==> config.mk <==
export PLATFORM = ihp-sg13g2
export DESIGN_NAME = i2c_reg_ctrl
export DESIGN_NICKNAME = d
export VERILOG_FILES = /design/src/rtl/led_pkg.sv /design/src/rtl/i2c_reg_ctrl.sv
export SDC_FILE = /design/constraint.sdc
export NUM_CORES = 1
export LEC_CHECK = 0
export ABC_AREA = 1
export ABC_CLOCK_PERIOD_IN_PS = 1100
export BUFFER_PORTS_ARGS = -buffer_cell sg13g2_buf_2
export CAP_MARGIN = 20
export CORE_UTILIZATION = 52
export DETAILED_ROUTE_END_ITERATION = 8
export GPL_ROUTABILITY_DRIVEN = 0
export PLACE_DENSITY = 0.81
export SYNTH_ARGS = -nofsm -noshare
export SYNTH_HDL_FRONTEND = slang
export SYNTH_SLANG_ARGS = --single-unit
==> constraint.sdc <==
create_clock -name clk -period 1.1 [get_ports clk]
set_clock_uncertainty 0.1 [all_clocks]
set_input_delay 0.11 -clock clk [delete_from_list [all_inputs] [get_ports clk]]
set_output_delay 0.11 -clock clk [all_outputs]
set_load 0.01 [all_outputs]
==> src/rtl/led_pkg.sv <==
// Shared definitions for the LED controller: I2C sequencer states and register map.
package led_pkg;

  typedef enum logic [2:0] {
    ST_IDLE,
    ST_ADDR,
    ST_PTR,
    ST_WDATA,
    ST_RDATA,
    ST_IGNORE
  } i2c_ctrl_state_t;

  localparam logic [6:0] DEV_ADDR_DEFAULT = 7'h62;

  // Control byte: bit 7 enables pointer auto-increment, bits 2:0 select the register.
  localparam int AI_BIT = 7;

  localparam logic [2:0] REG_MODE1  = 3'h0;
  localparam logic [2:0] REG_MODE2  = 3'h1;
  localparam logic [2:0] REG_PWM0   = 3'h2;
  localparam logic [2:0] REG_PWM1   = 3'h3;
  localparam logic [2:0] REG_PWM2   = 3'h4;
  localparam logic [2:0] REG_PWM3   = 3'h5;
  localparam logic [2:0] REG_GRPPWM = 3'h6;
  localparam logic [2:0] REG_LEDOUT = 3'h7;

  localparam int SLEEP_BIT = 4;

endpackage

==> src/rtl/i2c_reg_ctrl.sv <==
// I2C transaction sequencer: decodes address/control bytes, keeps the register
// pointer and turns bus events into register write/read strobes.
module i2c_reg_ctrl
  import led_pkg::*;
#(
  parameter logic [6:0] DEV_ADDR = DEV_ADDR_DEFAULT,
  parameter int         ADDR_W   = 3,
  parameter int         DATA_W   = 8
) (
  input  logic              clk,
  input  logic              reset,
  input  logic              i2c_start,
  input  logic              i2c_stop,
  input  logic [DATA_W-1:0] i2c_byte,
  input  logic              i2c_byte_valid,
  output logic              i2c_ack,
  input  logic              tx_req,
  output logic [DATA_W-1:0] tx_byte,
  output logic              tx_valid,
  output logic [ADDR_W-1:0] reg_addr,
  output logic [DATA_W-1:0] reg_wdata,
  output logic              reg_write,
  output logic              reg_read,
  input  logic [DATA_W-1:0] reg_rdata,
  output logic              busy
);

  i2c_ctrl_state_t   state;
  logic [ADDR_W-1:0] ptr;
  logic              ai;
  logic              wr_vld_p0;
  logic              rd_vld_p0;
  logic              dmy_vld_p0;
  logic              tx_vld_p1;

  always_ff @(posedge clk) begin
    if (!reset) begin
      state      <= ST_IDLE;
      ptr        <= '0;
      ai         <= 1'b0;
      i2c_ack    <= 1'b0;
      tx_byte    <= '1;
      tx_vld_p1  <= 1'b0;
      wr_vld_p0  <= 1'b0;
      rd_vld_p0  <= 1'b0;
      dmy_vld_p0 <= 1'b0;
      reg_wdata  <= '0;
      busy       <= 1'b0;
    end else begin
      wr_vld_p0  <= 1'b0;
      rd_vld_p0  <= 1'b0;
      dmy_vld_p0 <= 1'b0;
      tx_vld_p1  <= 1'b0;

      // p0 -> p1: strobe cycle completes; advance pointer and return read data
      if (wr_vld_p0 && ai) ptr <= ptr + ADDR_W'(1);
      if (rd_vld_p0) begin
        tx_byte   <= reg_rdata;
        tx_vld_p1 <= 1'b1;
        if (ai) ptr <= ptr + ADDR_W'(1);
      end
      if (dmy_vld_p0) begin
        tx_byte   <= '1;
        tx_vld_p1 <= 1'b1;
      end

      // event decode -> p0: schedule strobes for the following cycle
      if (tx_req) begin
        if (state == ST_RDATA) rd_vld_p0  <= 1'b1;
        else                   dmy_vld_p0 <= 1'b1;
      end

      if (i2c_stop) begin
        state   <= ST_IDLE;
        busy    <= 1'b0;
        i2c_ack <= 1'b0;
      end else if (i2c_start) begin
        state   <= ST_ADDR;
        i2c_ack <= 1'b0;
      end else if (i2c_byte_valid) begin
        unique case (state)
          ST_IDLE: ;
          ST_ADDR: begin
            if (i2c_byte[7:1] == DEV_ADDR) begin
              i2c_ack <= 1'b1;
              busy    <= 1'b1;
              state   <= i2c_byte[0] ? ST_RDATA : ST_PTR;
            end else begin
              i2c_ack <= 1'b0;
              busy    <= 1'b0;
              state   <= ST_IGNORE;
            end
          end
          ST_PTR: begin
            ptr     <= i2c_byte[ADDR_W-1:0];
            ai      <= i2c_byte[AI_BIT];
            i2c_ack <= 1'b1;
            state   <= ST_WDATA;
          end
          ST_WDATA: begin
            wr_vld_p0 <= 1'b1;
            reg_wdata <= i2c_byte;
            i2c_ack   <= 1'b1;
          end
          ST_RDATA:  i2c_ack <= 1'b0;
          ST_IGNORE: i2c_ack <= 1'b0;
          default:   state   <= ST_IDLE;
        endcase
      end
    end
  end

  // Strobes are masked by reset so a reset landing on a strobe cycle emits nothing.
  assign reg_write = wr_vld_p0 & reset;
  assign reg_read  = rd_vld_p0 & reset;
  assign tx_valid  = tx_vld_p1;
  assign reg_addr  = ptr;

endmodule
==> results of run 1 <==
==> layer usage <==
layer	track usage	wire (microns)	vias to the layer above
Metal2	0.185	2880	571
Metal5	0	0	-
Metal4	0	118	0
Metal3	0.0954	2020	31
Metal1	-	-	738
==> stage by stage <==
stage	worst slack, ps	hold WS [ps]	TNS (ps)	area (sq um)
6_report	54.8	3.82	0	3520
5_1_grt	-30.3	0.576	-100	3520
4_1_cts	42.9	1.53	0	3510
3_5_place_dp	52.0	178	0	3180
3_3_place_gp	70.0	177	0	3180
2_1_floorplan	172	110	0	2790
==> synth_stat cells, drive strengths merged <==
| master | n | area share |
|---|---|---|
| a21oi | 19 | 0.067 |
| xnor2 | 1 | 0.0056 |
| nand4 | 2 | 0.0084 |
| nor2 | 20 | 0.059 |
| buf | 5 | 0.032 |
| nand2 | 33 | 0.098 |
| nor4 | 1 | 0.0042 |
| nor3 | 3 | 0.011 |
| tiehi | 1 | 0.0028 |
| nand3 | 12 | 0.042 |
| dfrbpq | 29 | 0.55 |
| inv | 23 | 0.051 |
| o21ai | 14 | 0.049 |
| a21o | 1 | 0.0049 |
| nor2b | 1 | 0.0035 |
| nand2b | 4 | 0.014 |
==> cells by family after synthesis <==
| kind of cell | share of synthesized area |
|---|---|
| AO/OA/AOI/OAI | 0.120 |
| buffers and inverters | 0.0833 |
| flip-flops | 0.548 |
| other | 0.00280 |
| XOR/XNOR | 0.00560 |
| AND/OR/NAND/NOR | 0.239 |
==> area by class of cell <==
type,instances,area share
tie,29,0.0597
sequential,29,0.403
clock inverter,3,0.00463
clock buffer,9,0.0371
timing repair buffer,66,0.188
multi-input combinational,111,0.270
inverter,23,0.0376
==> flip-flops by register name, indices dropped and copies added, names as in the netlist <==
name,cells
ai,1
busy,1
dmy_vld_p0,1
i2c_ack,1
rd_vld_p0,1
reg_addr,3
reg_wdata,8
state,3
tx_byte,8
tx_valid,1
wr_vld_p0,1
==> report_power, final <==
group	internal, mW	switching (mW)	total (mW)
registers	1.39	0.00319	1.39
clock network	0.306	0.262	0.569
logic	0.0549	0.0575	0.112
total	1.75	0.323	2.07
==> worst max path at each step <==
stage / start / to / slack, ps / cells past startpoint
CTS: state[1]$_SDFFE_PP0P_ / reg_addr[1]$_SDFF_PN0_ / 40 / 7
global placement: state[1]$_SDFFE_PP0P_ / reg_addr[2]$_SDFF_PN0_ / 70 / 8
finish: state[1]$_SDFFE_PP0P_ / reg_addr[1]$_SDFF_PN0_ / 50 / 7
detailed placement: state[1]$_SDFFE_PP0P_ / reg_addr[1]$_SDFF_PN0_ / 50 / 7
global route: state[2]$_SDFFE_PP0P_ / state[0]$_SDFFE_PP0P_ / -30 / 7
floorplan: state[2]$_SDFFE_PP0P_ / reg_wdata[7]$_SDFFE_PN0P_ / 170 / 7
==> repair_timing <==
| item | in CTS | in global routing |
|---|---|---|
| hold buffers | 11 | 0 |
| resized for setup | 0 | 1 |
| endpoints found under the hold margin | 12 | 0 |
| endpoints found under the setup margin | 0 | 6 |
| setup buffers | 0 | 2 |
==> critical path: stages (launching register included) <==
cell and delay (ps):
dfrbpq_1 220, inv_4 50, nor2_1 80, nand2_1 90, inv_1 70, nand2_2 120
o21ai_1 140, a21oi_1 50
==> qor_table.md, run 1 <==
| Item | This run | Unit |
| --- | --- | --- |
| Status | completed | - |
| Non-filler cells in the finished layout | 270 | - |
| Type of element capturing the critical path | flip-flop | - |
| Endpoint of the worst hold path | tx_byte[6]$_SDFFE_PP1P_ | - |
| Root Driver | buf_4 | - |
| Core Rows | 18 | - |
| Residual DRC | 0 | - |
| Origin of the critical flop-to-flop path | state[1]$_SDFFE_PP0P_ | - |
| Number of maximum-capacitance violations | 0 | - |
| Endpoint of the worst register-to-register path | reg_addr[1]$_SDFF_PN0_ | - |
| R2R Setup Slk | 50 | ps |
| Clock Sinks | 29 | - |
| Crit Path Class | reg -> reg | - |
| Slew headroom | 0.929 | - |
| Util after Layout | 0.739 | - |
| Depth of the most critical reg-to-reg path | 7 | - |
| Post-route fraction of the period consumed by the critical path | 0.950 | - |
| Initial core utilization | 0.543 | - |
| Max Clock Freq | 0.957 | GHz |
| Commonest cells after routing, fill and taps aside | buf_2, nand2_1, dfrbpq_1, tiehi, inv_1 | - |
| Antenna Cells | 0 | - |
| Mean instance size in the synthesized netlist | 15.3 | sq um |
| Deepest clock path buffer count | 2 | - |
| Total wire length after detailed routing | 5020 | microns |
| N_taps | 0 | - |
| Netlist area before placement | 0.00259 | sq mm |
| Count of different cell masters after synthesis | 22 | - |
| Worst slew pin tran | 179 | ps |
| Clock transition at the registers of the reported paths | 40 | ps |
| CTS Buf Count | 9 | - |
| Number of antenna violations at the first check in global routing | 0 | - |
| Sequential area share after synthesis | 0.548 | - |
| Pin count of the biggest net entering global routing | 9 | - |
| Count of input and output buffers | 45 | - |
| Wire length of the first global-routing pass | 7730 | microns |
| Required arrival time at the worst endpoint | 1100 | ps |
| Die width | 106 | microns |
| Cells on Worst Hold Path | 3 | - |
| Hold Violations, Final | 0 | - |
| I/O pin total | 46 | - |
| Overall power of the completed layout | 2.07 | mW |
| Placeable core area | 0.00477 | sq mm |
| Power density over cell area | 589 | mW/mm^2 |
| Number of search-and-repair iterations in the first detailed-routing pass | 4 | - |
| Classification of the worst-slack hold path | in -> reg | - |
| NumNets Final | 291 | - |
| Leakage power | 96.1 | nW |
| Total placed cells including tap cells | 245 | - |
| Register Area | 0.00142 | sq mm |
| Die Y-Extent | 106 | microns |
| Via count of the first global-routing pass | 1291 | - |
| Final global-route overflow total | 0 | - |
| H-tree levels | 3 | - |
| Clock period minus worst slack | 1050 | ps |
| Total count of max-transition violations in the final report | 0 | - |
| Number of vias after detailed routing | 1340 | - |
| Fill cells | 236 | - |
| Pins over their fanout limit | 0 | - |
| Worst endpoint data arrival time | 1050 | ps |
| Endpoints failing setup | 0 | - |
| Drt first-iter violations | 77 | - |
| Area growth from synthesis to layout | 36.0 | % |
| Number of synthesized register bits | 29 | - |
| Die Outline Area | 0.0111 | sq mm |
| Worst vdd rail ir drop | 6.00 | mV |
| Count of warnings emitted by yosys | 1 | - |
| Global router's overall resource usage | 0.0673 | - |
| Clock latency on the worst-skew pair | 220 | ps |
| Hpwl dp | 3770 | microns |
| Commonest non-fill, non-tap cell in the layout | buf_2 | - |
| Antenna Violating Nets Remaining | 0 | - |
| Area of combinational cells with multiple inputs | 951 | sq um |
| Critical hold path startpoint | reg_rdata[6] | - |
| Top fanout value on the critical path | 8 | - |
| Synthesized instance count | 169 | - |
| Proportion of layout cells with a drive suffix above 1 | 0.237 | - |
| TritonCTS clock tree | done | - |
| Routed wire per std cell | 18.6 | microns |
| Setup repair after global routing missed its margin | yes | - |
| Via-to-Cell Ratio | 4.96 | - |
| Kind of start point of the critical path | flip-flop | - |
No activity file was read; power rests on OpenSTA's default activity.
==> inputs of run 2 (changes only) <==
- ABC_CLOCK_PERIOD_IN_PS: 1100 -> 900
- CORE_UTILIZATION: 52 -> 47
- PLACE_DENSITY: 0.81 -> 0.77
- clock period: 1.1 -> 0.9 ns (I/O delays scaled with it)
==> qor_table.md, run 2 (synthesized netlist as in run 1, its figures left out) <==
| Item | This run | Unit | Change |
| --- | --- | --- | --- |
| Hpwl dp | 3930 | microns | +4.1% |
| Global router's overall resource usage | 0.0684 | - | +0.00113 |
| Via-to-Cell Ratio | 4.52 | - | -8.9% |
| Critical hold path startpoint | reset | - |  |
| Total placed cells including tap cells | 265 | - | +8.2% |
| Required arrival time at the worst endpoint | 900 | ps | -200 ps |
| Endpoint of the worst register-to-register path | reg_wdata[1]$_SDFFE_PN0P_ | - |  |
| Wire length of the first global-routing pass | 8760 | microns | +13% |
| Die width | 109 | microns | +3.5% |
| Via count of the first global-routing pass | 1494 | - | +16% |
| Worst vdd rail ir drop | 3.63 | mV | -39% |
| Die Outline Area | 0.0119 | sq mm | +7.1% |
| Placeable core area | 0.00531 | sq mm | +11% |
| Worst slew pin tran | 168 | ps | -10.8 ps |
| Power density over cell area | 668 | mW/mm^2 | +13% |
| Drt first-iter violations | 69 | - | -10% |
| Clock Sinks | 29 | - | unchanged |
| Core Rows | 19 | - | +1 |
| Cells on Worst Hold Path | 3 | - | unchanged |
| Pin count of the biggest net entering global routing | 9 | - | unchanged |
| Depth of the most critical reg-to-reg path | 7 | - | unchanged |
| Number of antenna violations at the first check in global routing | 0 | - | unchanged |
| N_taps | 0 | - | unchanged |
| Routed wire per std cell | 18.2 | microns | -2.3% |
| Slowest cell on the critical path | dfrbpq_2 | - |  |
| Post-DP Area | 0.00335 | sq mm | +5.4% |
| Worst endpoint data arrival time | 940 | ps | -110 ps |
| Count of input and output buffers | 45 | - | unchanged |
| Routed wire length on Metal3 | 2070 | microns | +2.7% |
| Commonest cells after routing, fill and taps aside | buf_2, buf_1, tiehi | - |  |
| Proportion of layout cells with a drive suffix above 1 | 0.284 | - | +0.0473 |
| Final global-route overflow total | 0 | - | unchanged |
| Slew headroom | 0.933 | - | +0.00431 |
| Total count of max-transition violations in the final report | 0 | - | unchanged |
| Initial core utilization | 0.488 | - | -0.0553 |
| Antenna Cells | 0 | - | unchanged |
| Total length of routed Metal4 wires | 59 | microns | -50% |
| Area growth from synthesis to layout | 52.0 | % |  |
| R2R Setup Slk | -40 | ps | -90 ps |
| Post-route fraction of the period consumed by the critical path | 1.04 | - | +0.0939 |
| Cells along the critical path | inv_2, nand2_2, nor2_2, nand2_2, buf_4, o21ai_1, a21oi_1 | - |  |
| Pins over their fanout limit | 0 | - | unchanged |
| TritonCTS clock tree | done | - |  |
| NumNets Final | 323 | - | +11% |
| Die Y-Extent | 109 | microns | +3.5% |
| Number of maximum-capacitance violations | 0 | - | unchanged |
| Worst setup slack after placement | -62.4 | ps | -114 ps |
| Slowest Stage Delay on Critical Path | 200 | ps | -20 ps |
| Hold Violations, Final | 0 | - | unchanged |
| Min setup slack post-route | -39.7 | ps | -94.4 ps |
| Setup repair after global routing missed its margin | yes | - |  |
| Antenna Violating Nets Remaining | 0 | - | unchanged |
| Util after Layout | 0.742 | - | +0.00266 |
| Violations in the final reports | setup timing | - |  |
| Residual DRC | 0 | - | unchanged |
| Clock transition at the registers of the reported paths | 40 | ps | about the same |
| Root Driver | buf_4 | - |  |
| I/O pin total | 46 | - | unchanged |
| Origin of the critical flop-to-flop path | state[2]$_SDFFE_PP0P_ | - |  |
| Total wire length after detailed routing | 5550 | microns | +11% |
| Status | finished with violations | - |  |
| Non-filler cells in the finished layout | 306 | - | +13% |
| Top fanout value on the critical path | 4 | - | -4 |
| Max Clock Freq | 1.06 | GHz | +11% |
| Clock period minus worst slack | 940 | ps | -106 ps |
| Leakage power | 112 | nW | +17% |
| Crit Path Class | reg -> reg | - |  |
| Top flop regs | reg_wdata x8, tx_byte x8 | - |  |
| Overall power of the completed layout | 2.63 | mW | +27% |
| CTS Buf Count | 9 | - | unchanged |
| Number of search-and-repair iterations in the first detailed-routing pass | 4 | - | unchanged |
| Number of vias after detailed routing | 1383 | - | +3.2% |
| Deepest clock path buffer count | 2 | - | unchanged |
| Critical path's most frequent cell | nand2_2 | - |  |
| Dominant delay contributor by cell family on the critical path | simple AND/OR/NAND/NOR gates | - |  |
| H-tree levels | 3 | - | unchanged |
| Commonest non-fill, non-tap cell in the layout | buf_2 | - |  |
| Clock latency on the worst-skew pair | 220 | ps | about the same |
| Type of element capturing the critical path | flip-flop | - |  |
| Classification of the worst-slack hold path | in -> reg | - |  |
| Crit path buf inv count | 2 | - | unchanged |
| Kind of start point of the critical path | flip-flop | - |  |
| Endpoints failing setup | 12 | - | +12 |
| Endpoint of the worst hold path | busy$_SDFFE_PP0P_ | - |  |
| Wire length on Metal2 | 3420 | microns | +19% |
| Fin area | 0.00394 | sq mm | +12% |
## run 2: cell types whose count changed in the layout (fill, tap and decap cells not counted), sizes merged
| cell | previous run | this run |
|---|---|---|
| buf | 64 | 95 |
| dlygate4sd3 | 11 | 16 |
## run 2: through the flow
step                      TNS [ps]  hold slack [ps]
after CTS                     -129             10.1
after detailed placement      -378              161
after global placement       -87.5              161
after floorplan              -13.1             89.5
after global routing         -1340             36.6
final                         -210             34.4
## run 2: how the worst max path moves through the flow
stage / end / from / slack [ps] / depth (start not counted)
after floorplan: reg_wdata[7]$_SDFFE_PN0P_ / state[0]$_SDFFE_PP0P_ / -7 / 6
after global placement: reg_addr[2]$_SDFF_PN0_ / state[1]$_SDFFE_PP0P_ / -20 / 8
after detailed placement: reg_addr[1]$_SDFF_PN0_ / state[1]$_SDFFE_PP0P_ / -60 / 7
after CTS: busy$_SDFFE_PP0P_ / state[2]$_SDFFE_PP0P_ / -20 / 6
after global routing: reg_wdata[1]$_SDFFE_PN0P_ / state[2]$_SDFFE_PP0P_ / -110 / 7
final: reg_wdata[1]$_SDFFE_PN0P_ / state[2]$_SDFFE_PP0P_ / -40 / 7
## run 2: area by class of cell
cell class | instances | area [sq um]
Inverter | 23 | 140
Sequential cell | 29 | 1430
Fill cell | 250 | 1370
Tie cell | 29 | 210
Clock inverter | 3 | 16.3
Multi-Input combinational cell | 111 | 985
Timing Repair Buffer | 98 | 998
Clock buffer | 13 | 160
## run 2: report_power, final
group | internal [mW] | switching (mW) | total (mW)
combinational | 0.0885 | 0.0785 | 0.167
clock | 0.424 | 0.334 | 0.759
sequential | 1.70 | 0.00349 | 1.70
## run 2: what timing repair did
action,in CTS,in global routing
gates cloned,0,0
setup buffers,3,6
gates resized for setup,8,12
pin swaps,3,8
hold endpoints to repair,20,0
hold buffers,16,0
setup endpoints to repair,17,18
## run 2: routing by layer
metal | up-vias | share of wire | global-route usage
Metal5 | - | 0 | 0
Metal4 | 0 | 0.011 | 0
Metal3 | 12 | 0.37 | 0.0924
Metal2 | 568 | 0.62 | 0.196
Metal1 | 803 | - | -
## run 2: tightest hold or removal path, delay by kind of cell
| kind | cells | cell delay [ps] |
|---|---|---|
| buffers and inverters | 1 | 110 |
| and+or+nand+nor | 1 | 90 |
| AOI/OAI and AO/OA | 1 | 40 |
==> inputs of run 3 (changes only) <==
- CORE_ASPECT_RATIO: unset -> 1.25
==> qor_table.md, run 3 (synthesized netlist as in run 1, its figures left out) <==
| Item | This run | Unit | Change |
| --- | --- | --- | --- |
| Status | finished with violations | - |  |
| Violations in the final reports | setup timing | - |  |
| Count of input and output buffers | 45 | - | unchanged |
| Wire length of the first global-routing pass | 8790 | microns | +0.41% |
| Slowest Stage Delay on Critical Path | 200 | ps | about the same |
| Endpoints failing setup | 13 | - | +1 |
| Slowest cell on the critical path | dfrbpq_2 | - |  |
| Total count of max-transition violations in the final report | 0 | - | unchanged |
| Worst vdd rail ir drop | 9.30 | mV | +160% |
| TritonCTS clock tree | done | - |  |
| Classification of the worst-slack hold path | in -> reg | - |  |
| Initial core utilization | 0.496 | - | +0.00831 |
| Critical path's most frequent cell | nand2_2 | - |  |
| Fill cells | 254 | - | +1.6% |
| I/O pin total | 46 | - | unchanged |
| Clock Sinks | 29 | - | unchanged |
| Proportion of layout cells with a drive suffix above 1 | 0.277 | - | -0.00709 |
| Placeable core area | 0.00522 | sq mm | -1.7% |
| Top fanout value on the critical path | 7 | - | +3 |
| Pin count of the biggest net entering global routing | 9 | - | unchanged |
| Type of element capturing the critical path | flip-flop | - |  |
| Cells along the critical path | inv_4, nor2_2, nand2_2, inv_2, nand2_2, buf_1, o21ai_1, a21oi_1 | - |  |
| Commonest non-fill, non-tap cell in the layout | buf_2 | - |  |
| Leakage power | 107 | nW | -5.1% |
| Top flop regs | reg_wdata x8, tx_byte x8 | - |  |
| Hold Violations, Final | 0 | - | unchanged |
| Total length of routed Metal4 wires | 187 | microns | +220% |
| Number of maximum-capacitance violations | 0 | - | unchanged |
| Clock period minus worst slack | 957 | ps | +17.5 ps |
| NumNets Final | 320 | - | -0.93% |
| Core Rows | 21 | - | +2 |
| Drt first-iter violations | 100 | - | +45% |
| Fin Hold WS | 8.23 | ps | -26.2 ps |
| Slew headroom | 0.926 | - | -0.00678 |
| Wire length on Metal2 | 3380 | microns | -1.2% |
| Post-route fraction of the period consumed by the critical path | 1.06 | - | +0.0194 |
| Crit Path Class | reg -> reg | - |  |
| Antenna Cells | 0 | - | unchanged |
| Worst endpoint data arrival time | 950 | ps | about the same |
| Setup repair after global routing missed its margin | yes | - |  |
| Number of vias after detailed routing | 1444 | - | +4.4% |
| Power density over cell area | 680 | mW/mm^2 | +1.8% |
| Final global-route overflow total | 0 | - | unchanged |
| CTS Buf Count | 9 | - | unchanged |
| Kind of start point of the critical path | flip-flop | - |  |
| Clock transition at the registers of the reported paths | 40 | ps | about the same |
| N_taps | 0 | - | unchanged |
| Residual DRC | 0 | - | unchanged |
| Number of antenna violations at the first check in global routing | 0 | - | unchanged |
| Number of search-and-repair iterations in the first detailed-routing pass | 4 | - | unchanged |
| Routed wire length on Metal3 | 2050 | microns | -0.87% |
| Total wire length after detailed routing | 5620 | microns | +1.2% |
| Hpwl dp | 4090 | microns | +4.2% |
| Util after Layout | 0.743 | - | +0.00151 |
| Deepest clock path buffer count | 2 | - | unchanged |
| H-tree levels | 3 | - | unchanged |
| Max Clock Freq | 1.04 | GHz | -1.8% |
| Setup TNS | -245 | ps | -35.0 ps |
| Required arrival time at the worst endpoint | 900 | ps | about the same |
| Antenna Violating Nets Remaining | 0 | - | unchanged |
| Worst slew pin tran | 185 | ps | +17.0 ps |
| Area growth from synthesis to layout | 49.7 | % |  |
| Via-to-Cell Ratio | 4.77 | - | +5.4% |
| Die Y-Extent | 118 | microns | +8.0% |
| Pins over their fanout limit | 0 | - | unchanged |
| Top sig layer | Metal4 | - |  |
| Global router's overall resource usage | 0.0685 | - | about the same |
| Die width | 101 | microns | -7.2% |
| Routed wire per std cell | 18.6 | microns | +2.2% |
| Root Driver | buf_4 | - |  |
| Die Outline Area | 0.0120 | sq mm | +0.28% |
| Via count of the first global-routing pass | 1431 | - | -4.2% |
| Min setup slack post-route | -57.1 | ps | -17.5 ps |
| Clock latency on the worst-skew pair | 220 | ps | about the same |
| Commonest cells after routing, fill and taps aside | buf_2, buf_1, tiehi | - |  |
[run 3: final cells by class]
cell class | count | area [sq um] | area share
clock buffers | 13 | 160 | 0.0412
flip-flops and latches | 29 | 1430 | 0.368
inverters | 23 | 134 | 0.0346
clock inverters | 3 | 16.3 | 0.00421
repair buffers | 95 | 936 | 0.241
tie cells | 29 | 210 | 0.0543
multi-input cells | 111 | 996 | 0.257
[run 3: critical path: cells and delay by family, from the launching register on]
| family | cells | cell delay (ps) |
|---|---|---|
| AO/OA/AOI/OAI | 2 | 130 |
| buffers and inverters | 3 | 170 |
| flip-flops | 1 | 200 |
| AND/OR/NAND/NOR | 3 | 240 |
[run 3: timing repair]
action	4_1_cts	5_1_grt
endpoints found under the setup margin	14	17
gates cloned	0	0
hold buffers	16	0
gates resized for setup	11	5
endpoints found under the hold margin	18	0
setup buffers	5	2
pin swaps	4	9
[run 3: layer usage]
layer,track usage,up-vias
Metal5,0,-
Metal4,0,0
Metal3,0.0829,40
Metal2,0.210,604
Metal1,-,800
[run 3: power by group]
| group | total, mW | switching, mW | internal, mW |
|---|---|---|---|
| Combinational | 0.169 | 0.0802 | 0.0884 |
| Sequential | 1.70 | 0.00335 | 1.70 |
| Clock | 0.766 | 0.341 | 0.425 |
[run 3: per-stage QoR]
step	cell area [sq um]	setup WS [ps]	std cells	power, mW
after floorplan	2800	-7.16	197	1.78
after global placement	3330	-117	264	1.84
after detailed placement	3330	-128	264	1.84
after CTS	3840	-40.3	301	2.64
after global routing	3880	-139	303	2.73
final	3880	-57.1	303	2.64
[run 3: final timing paths]
| check | startpoint | to | slack (ps) | cells past startpoint |
|---|---|---|---|---|
| worst max-delay path | state[1]$_SDFFE_PP0P_ | ai$_SDFFE_PN0P_ | -60 | 8 |
| worst min-delay path | reset | state[0]$_SDFFE_PP0P_ | 8 | 3 |
| worst max register to register | state[1]$_SDFFE_PP0P_ | ai$_SDFFE_PN0P_ | -60 | 8 |
| worst min register to register | reg_wdata[6]$_SDFFE_PN0P_ | reg_wdata[6]$_SDFFE_PN0P_ | 190 | 2 |
